<file path="src/rtl/ahb_pkg.sv">
// ahb_pkg: shared AHB-Lite encodings and the data-memory controller state type
package ahb_pkg;
  localparam logic [1:0] HTRANS_IDLE   = 2'b00;
  localparam logic [1:0] HTRANS_BUSY   = 2'b01;
  localparam logic [1:0] HTRANS_NONSEQ = 2'b10;
  localparam logic [1:0] HTRANS_SEQ    = 2'b11;
  localparam logic HRESP_OKAY  = 1'b0;
  localparam logic HRESP_ERROR = 1'b1;
  localparam logic [2:0] HSIZE_WORD = 3'b010;
  typedef enum logic [2:0] {ST_IDLE, ST_WR, ST_RD_WAIT, ST_RD_DATA, ST_ERR1, ST_ERR2} state_t;
endpackage

</file>
<file path="src/rtl/sat_counter.sv">
// sat_counter: event counter that sticks at all-ones instead of wrapping
module sat_counter #(
  parameter int WIDTH = 16
) (
  input  logic             clk,
  input  logic             reset_n,
  input  logic             inc,
  output logic [WIDTH-1:0] count
);
  always_ff @(posedge clk or negedge reset_n)
    if (!reset_n) count <= '0;
    else if (inc && count != '1) count <= count + WIDTH'(1);
endmodule

</file>
<file path="src/rtl/ahb_dmem_ctrl.sv">
// ahb_dmem_ctrl: AHB-Lite slave bridging word accesses to a 1 KB synchronous data memory
module ahb_dmem_ctrl
  import ahb_pkg::*;
#(
  parameter logic [31:0] BASE_ADDR = 32'h0000_0000,
  parameter int          CNT_W     = 16
) (
  input  logic             clk,
  input  logic             reset_n,
  input  logic             HSEL,
  input  logic [31:0]      HADDR,
  input  logic [1:0]       HTRANS,
  input  logic             HWRITE,
  input  logic [2:0]       HSIZE,
  input  logic [31:0]      HWDATA,
  input  logic             HREADY,
  output logic             HREADYOUT,
  output logic             HRESP,
  output logic [31:0]      HRDATA,
  output logic             mem_write,
  output logic             mem_read,
  output logic [31:0]      address_ram,
  output logic             mem_sel,
  output logic [31:0]      write_data,
  input  logic [31:0]      read_data,
  output logic [CNT_W-1:0] rd_count,
  output logic [CNT_W-1:0] wr_count,
  output logic [CNT_W-1:0] err_count
);
  state_t state, state_nxt;
  logic [31:0] addr_q;
  logic accept, bad;
  assign accept = HSEL && HREADY && HTRANS[1];
  assign bad = HSIZE != HSIZE_WORD || HADDR[1:0] != 2'b00 || HADDR[31:10] != BASE_ADDR[31:10];
  always_ff @(posedge clk or negedge reset_n)
    if (!reset_n) state <= ST_IDLE;
    else state <= state_nxt;
  // wait states never re-sample the bus; only ready cycles decode a new address phase
  always_comb begin
    state_nxt = ST_IDLE;
    if (state == ST_RD_WAIT) state_nxt = ST_RD_DATA;
    else if (state == ST_ERR1) state_nxt = ST_ERR2;
    else if (accept) state_nxt = bad ? ST_ERR1 : HWRITE ? ST_WR : ST_RD_WAIT;
  end
  // the window is 1 KB aligned, so the byte offset is just the low address bits
  always_ff @(posedge clk or negedge reset_n)
    if (!reset_n) addr_q <= '0;
    else if (accept && HREADYOUT) addr_q <= {22'b0, HADDR[9:0]};
  assign HREADYOUT   = !(state == ST_RD_WAIT || state == ST_ERR1);
  assign HRESP       = (state == ST_ERR1 || state == ST_ERR2) ? HRESP_ERROR : HRESP_OKAY;
  assign HRDATA      = state == ST_RD_DATA ? read_data : '0;
  assign mem_write   = state == ST_WR;
  assign mem_read    = state == ST_RD_WAIT;
  assign mem_sel     = mem_write || mem_read;
  assign address_ram = mem_sel ? addr_q : '0;
  assign write_data  = mem_write ? HWDATA : '0;
  sat_counter #(.WIDTH(CNT_W)) u_rd_cnt (
    .clk(clk), .reset_n(reset_n), .inc(state == ST_RD_WAIT), .count(rd_count)
  );
  sat_counter #(.WIDTH(CNT_W)) u_wr_cnt (
    .clk(clk), .reset_n(reset_n), .inc(HREADYOUT && state_nxt == ST_WR), .count(wr_count)
  );
  sat_counter #(.WIDTH(CNT_W)) u_err_cnt (
    .clk(clk), .reset_n(reset_n), .inc(HREADYOUT && state_nxt == ST_ERR1), .count(err_count)
  );
endmodule

</file>
<file path="config.mk">
export PLATFORM = asap7
export DESIGN_NAME = ahb_dmem_ctrl
export DESIGN_NICKNAME = d
export VERILOG_FILES = /design/src/rtl/ahb_pkg.sv /design/src/rtl/sat_counter.sv /design/src/rtl/ahb_dmem_ctrl.sv
export SDC_FILE = /design/constraint.sdc
export NUM_CORES = 1
export LEC_CHECK = 0
export ABC_AREA = 1
export CAP_MARGIN = 40
export CORE_MARGIN = 1.5
export CORE_UTILIZATION = 58
export CORNER = BC
export DETAILED_ROUTE_END_ITERATION = 8
export DONT_BUFFER_PORTS = 1
export PLACE_DENSITY = 0.9
export SYNTH_ARGS = -nofsm -noshare
export SYNTH_HDL_FRONTEND = slang
export SYNTH_SLANG_ARGS = --single-unit
</file>
<file path="constraint.sdc">
# times in ps, capacitances in fF
create_clock -name clk -period 235 [get_ports clk]
set_clock_uncertainty 10 [all_clocks]
set_input_delay 23.5 -clock clk [delete_from_list [all_inputs] [get_ports clk]]
set_output_delay 23.5 -clock clk [all_outputs]
set_load 3 [all_outputs]
</file>
==> summary by stage, run 1 <==
Worst setup path
The cell with the largest stage delay on the worst path is DFFASRHQNx1. The worst setup path is of the register to output port kind. The data required time of the critical path is 202 ps.

STA puts the critical path data arrival time at 196 ps. Along the worst path, the maximum fanout reaches 15. The highest cell delay on the worst timing path is 46 ps. The worst setup path is launched from a register. The element type at the critical path end is an output port. Together, buffers and inverters on the worst path number 2. Walking the worst path, the cells encountered are INVx2 -> AND3x2 -> BUFx6f -> NOR2x2 -> NOR2x1. Among cell families on the critical path, the largest total delay comes from simple AND/OR/NAND/NOR gates.

CTS
Counting along the longest clock path gives a buffer depth of 2. The CTS buffer count is 9. The clock-pin slew of the registers on the worst-case setup and hold paths is 16 ps. Counting every sink on the clock net gives 61. The H-tree depth is 3.

The cell sitting at the root of the clock tree is a BUFx4. The CTS tree is built. The clock latency on the worst-skew pair is 47 ps.

Placed design
The count of buffers from port buffering is 0. The HPWL after detailed placement is 1.461 mm. Once placement completed, the tool counted placed cells totaling 706. The post-place setup slack is 4.638 ps. The final estimated routing congestion in global placement is 0.5551.

Floorplanning
The die is 14.11 µm wide. The floorplan has 40 rows. The starting density of the core is 0.5983. The die area is 199.0 µm². The number of top-level design ports is 255. Measured along the y axis, the die boundary spans 14.11 µm. The floorplan step defined a core boundary enclosing 119.6 µm².

Route
After detailed routing, the number of vias per cell comes to 6.533. The routed length per placed instance is 2.370 µm. For this block, the initial DRC count from the detailed router was 115. The count of nets left with antenna violations once routing finished came out at 0.

For this run, design rule violations remaining after detail routing come to 0. After detailed routing, the total wire length is 1.837 mm. The number of vias in the routed layout is 5063.

The total iterations of the first detailed-routing run is 4.

Power and ir drop
For this design the static power due to leakage is 0.04881 µW. IR analysis of the VDD net gives a maximum drop of 7.783 mV. In this run the power density over the cells is 21250 nW/µm².

Flow run
The max-capacitance violation count is 0.

STA
The timing-limited maximum frequency is 4.360 GHz. The minimum setup slack in the final design is 5.622 ps. The hold violation count in the final report was 1. After routing, the total negative slack on setup checks comes to 0 ps. The final-layout worst hold slack is -0.08943 ps. At the pin with the least slew margin, the transition time is 93.52 ps. The routed design could run at a clock period as short as 229.4 ps.

The worst slew margin relative to its limit is 0.7078. The final-report max-slew violation count is 0. In the finished design, the share of the clock period the worst path needs comes to 0.9761. The total setup violations reported at the end of the flow is 0. Setup repair after global routing could not meet its margin everywhere.

Global route
The wire length of the first global-routing pass is 2.640 mm. The maximum number of pins on one net before global-route repair is 62. The number of global-route vias before repair is 4765. For this run, the total global-route usage over all layers was measured as 0.1052. The total grt overflow is 0.

Logic synthesis
Yosys attributes the largest share of cell area to DFFASRHQNx1 32%, AND2x2 9.4%, NOR2x1 8.4%. The cell area after technology mapping is 71.53 µm². After synthesis the netlist holds a flip-flop and latch count of 61.

For this run, the number of Yosys warnings is 1. The average instance in the mapped netlist occupies 0.1293 µm². The fraction of post-synthesis cell area in the top cell type by area is 0.3233. After technology mapping, the gate count stands at 553.

The cell taking the most area after synthesis is DFFASRHQNx1. The unique cell type count in the Yosys netlist is 30. The sequential cell area fraction in the yosys report is 0.3233.

Finish
The fraction of layout cells with a size suffix above 1 is 0.3914. The leading cell type in the layout, fill and taps excluded is AND2x2. The final net count is 796.

Once layout is complete, the utilization of the core stands at 0.7016. Excluding fillers, the count of instances in the completed layout stands at 775. Compared with the post-synthesis result, the final layout area differs by 17.27%.

In the layout the commonest cells are 77 x AND2x2, 65 x NOR2x1, 61 x DFFASRHQNx1, 61 x TIEHIx1, 59 x INVx1. The total inserted antenna cells is 0.

Status
The checks that failed: hold timing. The flow ran to the end, but the final reports show violations.

Min path
The worst min-delay path class is input port to asynchronous set/reset pin.
[routing by layer]
layer,wire (µm),global-route usage,vias up
M1,-,-,1858
M2,570,0.1995,2622
M3,839,0.2092,472
M4,287,0.05933,103
M5,136,0.04815,8
M6,5,0.003138,0
M7,0,0,-
[worst min-delay path, delay by kind of cell]
family                 cells  cell delay, ps
buffers and inverters      3              55
[path summary, 6_finish.rpt]
kind	startpoint	end	slack [ps]	depth (start not counted)
min in group clk	HWRITE	state[1]	2	4
worst min register to register	u_err_cnt.count[15]	u_err_cnt.count[15]	28	1
worst min-delay path	reset_n	u_wr_cnt.count[1]	-0.09	3
max in group asynchronous	reset_n	u_rd_cnt.count[13]	150	4
worst max-delay path	state[1]	address_ram[1]	6	5
worst max register to register	u_wr_cnt.count[4]	u_wr_cnt.count[2]	7	9
[final cells by class]
class / count / area (µm²)
inverters: 74 / 3.528
clock inverters: 1 / 0.07290
well taps: 80 / 2.333
tie cells: 83 / 3.630
flip-flops and latches: 61 / 23.12
clock buffers: 15 / 2.100
repair buffers: 85 / 7.552
multi-input cells: 375 / 41.47
repair inverters: 1 / 0.07290
fillers: 481 / 35.68
[power breakdown]
| part | internal, µW | total [µW] | leakage [µW] | switching, µW |
|---|---|---|---|---|
| clock | 231 | 379 | 0.00184 | 148 |
| combinational | 375 | 939 | 0.0402 | 564 |
| sequential | 397 | 464 | 0.00675 | 66.8 |
[kinds of logic after synthesis]
| kind of cell | share of synthesized area |
|---|---|
| DFF | 0.3233 |
| and+or+nand+nor | 0.3761 |
| xor gates and xnor gates | 0.08520 |
| buffers and inverters | 0.1023 |
| AOI/OAI and AO/OA | 0.1119 |
| other | 0.001223 |
[cells in the mapped netlist]
master	count
AND2x2	77
AND3x1	16
AND4x1	3
AO21x1	4
AO31x2	1
AOI21x1	16
BUFx12f	2
BUFx2	33
BUFx3	2
BUFx4f	1
BUFx6f	4
DFFASRHQNx1	61
INVx1	60
INVx2	12
INVx4	1
INVx5	1
NAND2x1	53
NAND2x2	2
NAND3x1	10
NAND3x2	3
NOR2x1	69
NOR2x2	15
NOR3x1	17
OA21x2	11
OAI21x1	38
OR4x1	1
TIEHIx1	1
TIELOx1	1
XNOR2x2	2
XOR2x2	36
[sequential cells by signal, summed over array words and instances (netlist names)]
| signal | cells |
|---|---|
| u_rd_cnt.count | 16 |
| addr_q | 10 |
| state | 3 |
| u_wr_cnt.count | 16 |
| u_err_cnt.count | 16 |
[repair_timing]
action                                  4_1_cts  5_1_grt
setup buffers                                 0       14
resized for setup                             6       15
hold buffers                                 33        3
pin swaps                                     1        9
cloned                                        1        1
endpoints found under the hold margin        73       32
endpoints found under the setup margin       11       69
[stage by stage]
| stage | power (µW) | hold slack [ps] | instance area, µm² |
|---|---|---|---|
| 6_report | 1783 | -0.08943 | 83.88 |
| 2_1_floorplan | 1234 | -3.404 | 75.07 |
| 4_1_cts | 1736 | 0.7032 | 81.56 |
| 3_5_place_dp | 1310 | 3.924 | 76.69 |
| 5_1_grt | 1839 | -0.8286 | 83.88 |
| 3_3_place_gp | 1293 | 4.867 | 76.69 |
No activity file was read; power rests on OpenSTA's default activity.
==> inputs of run 2 (changes only) <==
Settings changed: CELL_PAD_IN_SITES_DETAIL_PLACEMENT set to 1, CELL_PAD_IN_SITES_GLOBAL_PLACEMENT set to 1, CORE_UTILIZATION 58 to 43, PLACE_DENSITY 0.9 to 0.89.
==> run 2 against run 1 <==
  * Global-route usage decreased by 0.94 points
  * Wire length grew 17%
  * Core utilization is 18 points lower
  * Maximum frequency decreased by 3.4%
  * Clock power down 7.4%
  * Critical endpoint is now u_err_cnt.count[0]
  * Critical path type is now register to register
  * Highest routed layer is now M5
  * Combinational power up 6.0%
  * Cell area up 1.6%
  * Clock-buffer cell count fell by 1
  * The run ends with setup timing unresolved
  * Register-to-register slack lost 9.7 ps
  * Die area rose by 27%
  * Power is 2.1% higher
  * Non-clock buffer count grew 11
==> summary by stage, run 2 (same netlist as run 1, synthesis figures left out) <==
STA
After layout, the minimum clock period comes to 237.4 ps. The transition time at the pin with the least slew margin is 87.27 ps. The worst slew margin relative to its limit is 0.7273. The final-report max-slew violation count is 0.

Final hold analysis gives a worst-case slack of 0.1762 ps. The post-route clock period utilization is 1.010. The total setup violations reported at the end of the flow is 8. Setup repair after global routing could not meet its margin everywhere. In the post-route analysis, the smallest setup slack over all paths is -2.376 ps. The hold violation count in the final report is 0. Static timing analysis puts the maximum clock frequency at 4.213 GHz.

CTS
The root buffer cell chosen for the clock tree is BUFx4. The CTS buffer count is 9. For the worst-skew pair, the clock arrives at the later sink with an insertion delay of 47 ps. The clock passes through at most 2 buffers. After clock tree synthesis, the clock-pin slew on the worst setup and hold paths is 17 ps.

The H-tree depth is 3. The CTS tree is built. Clock tree synthesis found a total of 61 sinks.

Worst setup path
Setup slack on the worst reg-to-reg path comes out at -2 ps. In this run the worst path has a maximum fanout of 5. The cell count of the worst reg-to-reg path is 9. The element type at the critical path end is a register. The cell with the largest stage delay on the worst path is DFFASRHQNx1.

In this run the worst setup path terminates at u_err_cnt.count[0]. Walking the worst path, the cells encountered are NOR2x1 -> NAND2x1 -> NOR2x2 -> NAND3x2 -> NOR2x2 -> NAND2x1 -> NAND2x2 -> NOR2x1 -> XOR2x2. The startpoint identified for the worst register-to-register timing path is u_err_cnt.count[1]. The endpoint of the most critical register-to-register path is u_err_cnt.count[0]. The type of origin of the critical path is a register. The highest cell delay on the worst timing path is 48 ps. The origin of the worst setup path is u_err_cnt.count[1]. For the worst setup path, the data arrival time is 263 ps. The worst setup path is of the register to register kind. For the worst setup path, the data required time is 260 ps.

Flow run
Max-cap violations in this run came to 0.

Floorplanning
In this run the core area contains 47 standard-cell rows. The placeable core area is 163.1 µm². The die is 15.90 µm tall.

The number of top-level design ports is 255. The floorplan step defined a die boundary enclosing 252.7 µm². For this configuration, the core starts out at a cell density of 0.4386. Measured along the x axis, the die boundary spans 15.90 µm.

Route
The first TritonRoute pass finished after 2 iterations. The number of vias per cell after detailed routing is 6.483. Dividing the detail-routed wire length by the instance count gives 2.688 µm. For this block, the routed nets add up to 2.148 mm of wire. In the routed design, unresolved DRC markers number 0. The number of vias in the routed layout is 5180.

The first routing iteration left 105 violations. In this run the remaining antenna-violating nets after routing total 0.

Finish
The number of filler instances in the final layout is 1135. In the layout the commonest cells are 77 x AND2x2, 62 x NOR2x1, 61 x DFFASRHQNx1, 61 x TIEHIx1, 58 x INVx1. The finished cells cover 85.23 µm². The largest registers in the layout are u_err_cnt.count x16, u_rd_cnt.count x16, u_wr_cnt.count x16. From synthesis to final layout, the design area changed by 19.16%.

In the final layout, the share of cells above drive strength 1 is 0.4028. The final net count is 806. The total inserted antenna cells is 0. The leading cell type in the layout, fill and taps excluded is AND2x2.

Min path
The worst min-delay path class is input port to asynchronous set/reset pin.

Global route
For this run, the total global-route usage over all layers was measured as 0.09582. The maximum number of pins on one net before global-route repair is 62. The total grt overflow is 0. The wire length of the first global-routing pass is 3.004 mm. The number of global-route vias before repair is 5024.

Power and ir drop
The power share of the combinational group is 0.546. The worst-case IR drop observed on VDD is 4.642 mV. In this run the static leakage power is 0.04977 µW. The internal portion of the total power is 992.5 µW.

The fraction of power spent switching nets is 0.4549. The clock share of power is 0.193. Summed over all nets, the switching power comes to 828.2 µW. The sequential power share is 0.261. Power spread over the standard cell area amounts to 21360 nW/µm².

Placed design
During placement, the flow inserted port buffers numbering 0. The final estimated routing congestion in global placement is 0.5469. The HPWL after detailed placement is 1.593 mm. The post-placement cell area is 77.54 µm².

Status
The checks that failed: setup timing. The run finished, with violations left.
## run 2: changes by cell type in the layout (fill, tap and decap cells not counted), sizes merged
cell | previous run | this run
BUF | 100 | 110
INV | 76 | 77
NOR2 | 85 | 84
## run 2: what timing repair did
action / 4_1_cts / 5_1_grt
hold buffers: 34 / 3
setup buffers: 2 / 15
hold endpoints to repair: 73 / 23
pin swaps: 0 / 6
setup endpoints to repair: 11 / 62
gates resized for setup: 14 / 11
gates cloned: 1 / 2
## run 2: worst min path at each step
stage          startpoint                   to  slack (ps)  cells past startpoint
2_1_floorplan     reset_n            addr_q[0]          -3                      0
3_3_place_gp      reset_n   u_err_cnt.count[9]           4                      0
3_5_place_dp      reset_n            addr_q[3]           4                      0
4_1_cts          HADDR[9]            addr_q[9]           2                      4
5_1_grt           reset_n  u_err_cnt.count[13]        -0.3                      4
6_report          reset_n  u_err_cnt.count[13]         0.2                      4
## run 2: worst max-delay path, delay by kind of cell, from the launching register on
kind             cells  cell delay (ps)
XOR/XNOR             1               27
flip-flops           1               48
AND/OR/NAND/NOR      8              137
## run 2: cell type report
class / count / area, µm² / share of cell area
Clock inverter: 2 / 0.1458 / 0.001711
Tap cell: 94 / 2.741 / 0.03216
Timing Repair Buffer: 96 / 8.646 / 0.1014
Sequential cell: 61 / 23.12 / 0.2713
Clock buffer: 14 / 1.808 / 0.02121
Multi-Input combinational cell: 374 / 41.52 / 0.4872
Timing Repair inverter: 1 / 0.07290 / 0.0008553
Inverter: 74 / 3.543 / 0.04157
Tie cell: 83 / 3.630 / 0.04259
## run 2: through the flow
| step | util | power (µW) | std cells | setup slack, ps | setup TNS [ps] |
|---|---|---|---|---|---|
| 2_1_floorplan | - | 1234 | 634 | 0.7388 | 0 |
| 3_3_place_gp | 0.4754 | 1304 | 725 | 11.92 | 0 |
| 3_5_place_dp | 0.4754 | 1326 | 725 | 6.658 | 0 |
| 4_1_cts | 0.5084 | 1750 | 778 | 1.708 | 0 |
| 5_1_grt | 0.5226 | 1871 | 799 | -9.030 | -97.16 |
| 6_report | 0.5226 | 1821 | 799 | -2.376 | -11.51 |
## run 2: power by group through the flow
stage	registers (µW)	logic, µW	clock network (µW)
2_1_floorplan	470	764	0
3_3_place_gp	467	837	0
3_5_place_dp	470	856	0
4_1_cts	472	928	350
5_1_grt	478	1030	365
6_report	475	995	351
## run 2: per-layer routing
metal,share of wire,vias up,GRT usage,wire [µm]
M7,0,-,0,0
M6,0,0,0,0
M5,0.039,0,0.02207,84
M4,0.15,83,0.05554,324
M3,0.49,447,0.2095,1059
M2,0.32,2773,0.1771,680
M1,-,1877,-,-
==> inputs of run 3 (changes only) <==
Settings changed: SETUP_SLACK_MARGIN set to 20.0.
==> run 3 against run 2 <==
  * Highest routed layer unchanged
  * Critical endpoint is now address_ram[4]
  * Via count grew 0.35%
  * The flow now finishes without violations
  * Clock-buffer cell count is the same
  * Cell count grew 2.3%
==> summary by stage, run 3 (same netlist as run 1, synthesis figures left out) <==
Worst setup path
The worst setup path is captured at an output port. The setup check on the worst reg-to-reg path leaves a slack of 13 ps. The type of origin of the critical path is a register. The worst path buffer plus inverter count is 2.

Traced cell by cell, the critical path runs through INVx1 -> AND3x4 -> BUFx6f -> NOR2x2 -> NOR2x1. The logic depth of the worst path, buffers included is 5. The cell with the largest stage delay on the worst path is DFFASRHQNx1. The cell count of the worst reg-to-reg path is 10. In this design, the stage delay of the slowest critical-path cell is 49 ps. The cell class contributing the biggest share of worst-path delay is simple AND/OR/NAND/NOR gates.

The worst setup path is of the register to output port kind. The maximum fanout along the worst path is 5. The data arrival time of the critical path is 189 ps. The data required time of the critical path is 202 ps.

Global route
The overall global routing resource usage is 0.09548. The number of global-route vias before repair came to 5042. The wire length of the first global-routing pass is 2.963 mm. The total grt overflow is 0. Entering global routing, the biggest net connects 62 pins.

STA
Dividing the final minimum period by the clock period gives 0.9464. The final-report max-slew violation count came to 0. The minimum setup slack in the final design is 12.60 ps. Based on the critical path, the design can be clocked at up to 4.496 GHz.

For the final routed database, the setup TNS stands at 0 ps. The worst slew margin relative to its limit is 0.7644. The total setup violations reported at the end of the flow is 0. Setup repair after global routing could not meet its margin everywhere. The routed design could run at a clock period as short as 222.4 ps.

For the pin with the worst max-slew slack, the measured transition is 75.40 ps. The hold violation count in the final report was 0.

CTS
The clock tree synthesis step divided the H-tree into 3 levels. The maximum count of clock buffers along a single path is 2. The clock latency on the worst-skew pair is 47 ps. CTS placed an instance of BUFx4 at the clock tree root. The clock sink total is 61. TritonCTS built the clock tree. Clock-pin slew was measured on the worst setup and hold paths at 15 ps. The CTS buffer count is 9.

Route
The count of antenna-violating nets left after detailed routing is 0. After detailed routing, the wire length on M2 is 655 µm. For this run, design rule violations remaining after detail routing come to 0.

Detailed routing placed a total of 349 µm of wire on M4. The violation count after the first detailed-route iteration is 55. After detailed routing, the number of vias per cell comes to 6.362. The number of vias in the routed layout is 5198. The routed length on M3 is 1.020 mm. The routed length per placed instance is 2.591 µm. The final wirelength is 2.117 mm. For this run, the detailed router's first-pass iteration total came to 2.

Power and ir drop
The static power due to leakage is 0.05615 µW. The worst-case vdd ir drop is 6.911 mV. Power spread over the standard cell area amounts to 21020 nW/µm².

Finish
The area growth from synthesis to layout is 26.66%. The total inserted antenna cells is 0. At the end of the flow, the number of nets in the layout was 824. Leaving out fill and tap cells, the most frequent cells in the layout are 62 x NOR2x1, 61 x DFFASRHQNx1, 61 x TIEHIx1. The library cell used most frequently in the layout, excluding fill and tap cells, is NOR2x1.

The largest registers in the layout are u_err_cnt.count x16, u_rd_cnt.count x16, u_wr_cnt.count x16. In the final layout, the share of cells above drive strength 1 is 0.4385.

Floorplanning
The floorplan step defined a die boundary enclosing 252.7 µm². The die is 15.90 µm tall. The starting density of the core is 0.4386. In this run the count of I/O pins placed on the die edge is 255.

The placeable core area is 163.1 µm². The width of the chip is 15.90 µm. The standard-cell row count is 47.

Placed design
The count of buffers from port buffering is 0. The final estimated routing congestion in global placement is 0.5568. Once detailed placement completed, the half-perimeter wirelength came to 1.582 mm. Prior to clock tree synthesis, the placed netlist has a worst setup slack of 4.189 ps.

Min path
The worst min-delay path class is input port to asynchronous set/reset pin.

Status
The flow ran to the end, and the final reports show no timing, DRC or antenna violations.

Flow run
The max-capacitance violation count is 0.
-- run 3: cell count changes in the layout (fill, tap and decap cells not counted), sizes merged --
cell  delta
NOR2     +1
BUF     +17
-- run 3: area by class of cell --
cell class / count / area, µm²
fillers: 1137 / 72.49
well taps: 94 / 2.741
flip-flops and latches: 61 / 23.12
repair buffers: 113 / 11.08
clock buffers: 14 / 1.648
multi-input cells: 375 / 44.57
repair inverters: 1 / 0.05832
tie cells: 83 / 3.630
clock inverters: 2 / 0.1750
inverters: 74 / 3.572
-- run 3: per-layer routing --
metal,GRT usage,vias to the layer above,part of all wire
M7,0,-,0
M3,0.2027,440,0.48
M5,0.03253,0,0.043
M4,0.06090,81,0.16
M2,0.1693,2771,0.31
M6,0,0,0
M1,-,1906,-
-- run 3: power by group --
group          internal, µW  leakage (µW)  switching (µW)  total (µW)
Combinational           463        0.0480             646        1110
Sequential              397       0.00675            70.0         467
Clock                   173       0.00144             153         327
Total                  1030        0.0562             870        1900
-- run 3: worst paths after layout --
path                                      from                   to
min in group clk                      HADDR[2]            addr_q[2]
max in group asynchronous              reset_n    u_wr_cnt.count[3]
min reg2reg                u_err_cnt.count[15]  u_err_cnt.count[15]
min                                    reset_n    u_wr_cnt.count[8]
max                                   state[0]       address_ram[4]
max reg2reg                           state[2]  u_err_cnt.count[10]
-- run 3: per-stage QoR --
stage / power [µW] / util / cells / cell area [µm²] / hold slack, ps
3_5_place_dp: 1321 / 0.4734 / 717 / 77.22 / -1.835
3_3_place_gp: 1304 / 0.4734 / 717 / 77.22 / -1.170
4_1_cts: 1817 / 0.5280 / 792 / 86.11 / 1.063
5_1_grt: 1968 / 0.5555 / 817 / 90.60 / 0.2003
2_1_floorplan: 1235 / - / 634 / 75.33 / -3.404
6_report: 1904 / 0.5555 / 817 / 90.60 / 2.477
-- run 3: worst reg2reg max path, stage by stage, from the launching register on --
cell and delay [ps]:
DFFASRHQNx1 55, AND3x4 27, BUFx6f 13, NOR2x2 11, INVx4 7, AOI21x1 17, NAND2x2 22, BUFx6f 20
INVx6 8, AOI21x1 11, NOR2x2 9
-- run 3: what timing repair did --
item,4_1_cts,5_1_grt
pin swaps,18,26
hold buffers,34,4
gates resized for setup,34,38
setup buffers,22,18
hold endpoints to repair,73,27
cloned,3,2
endpoints found under the setup margin,75,118
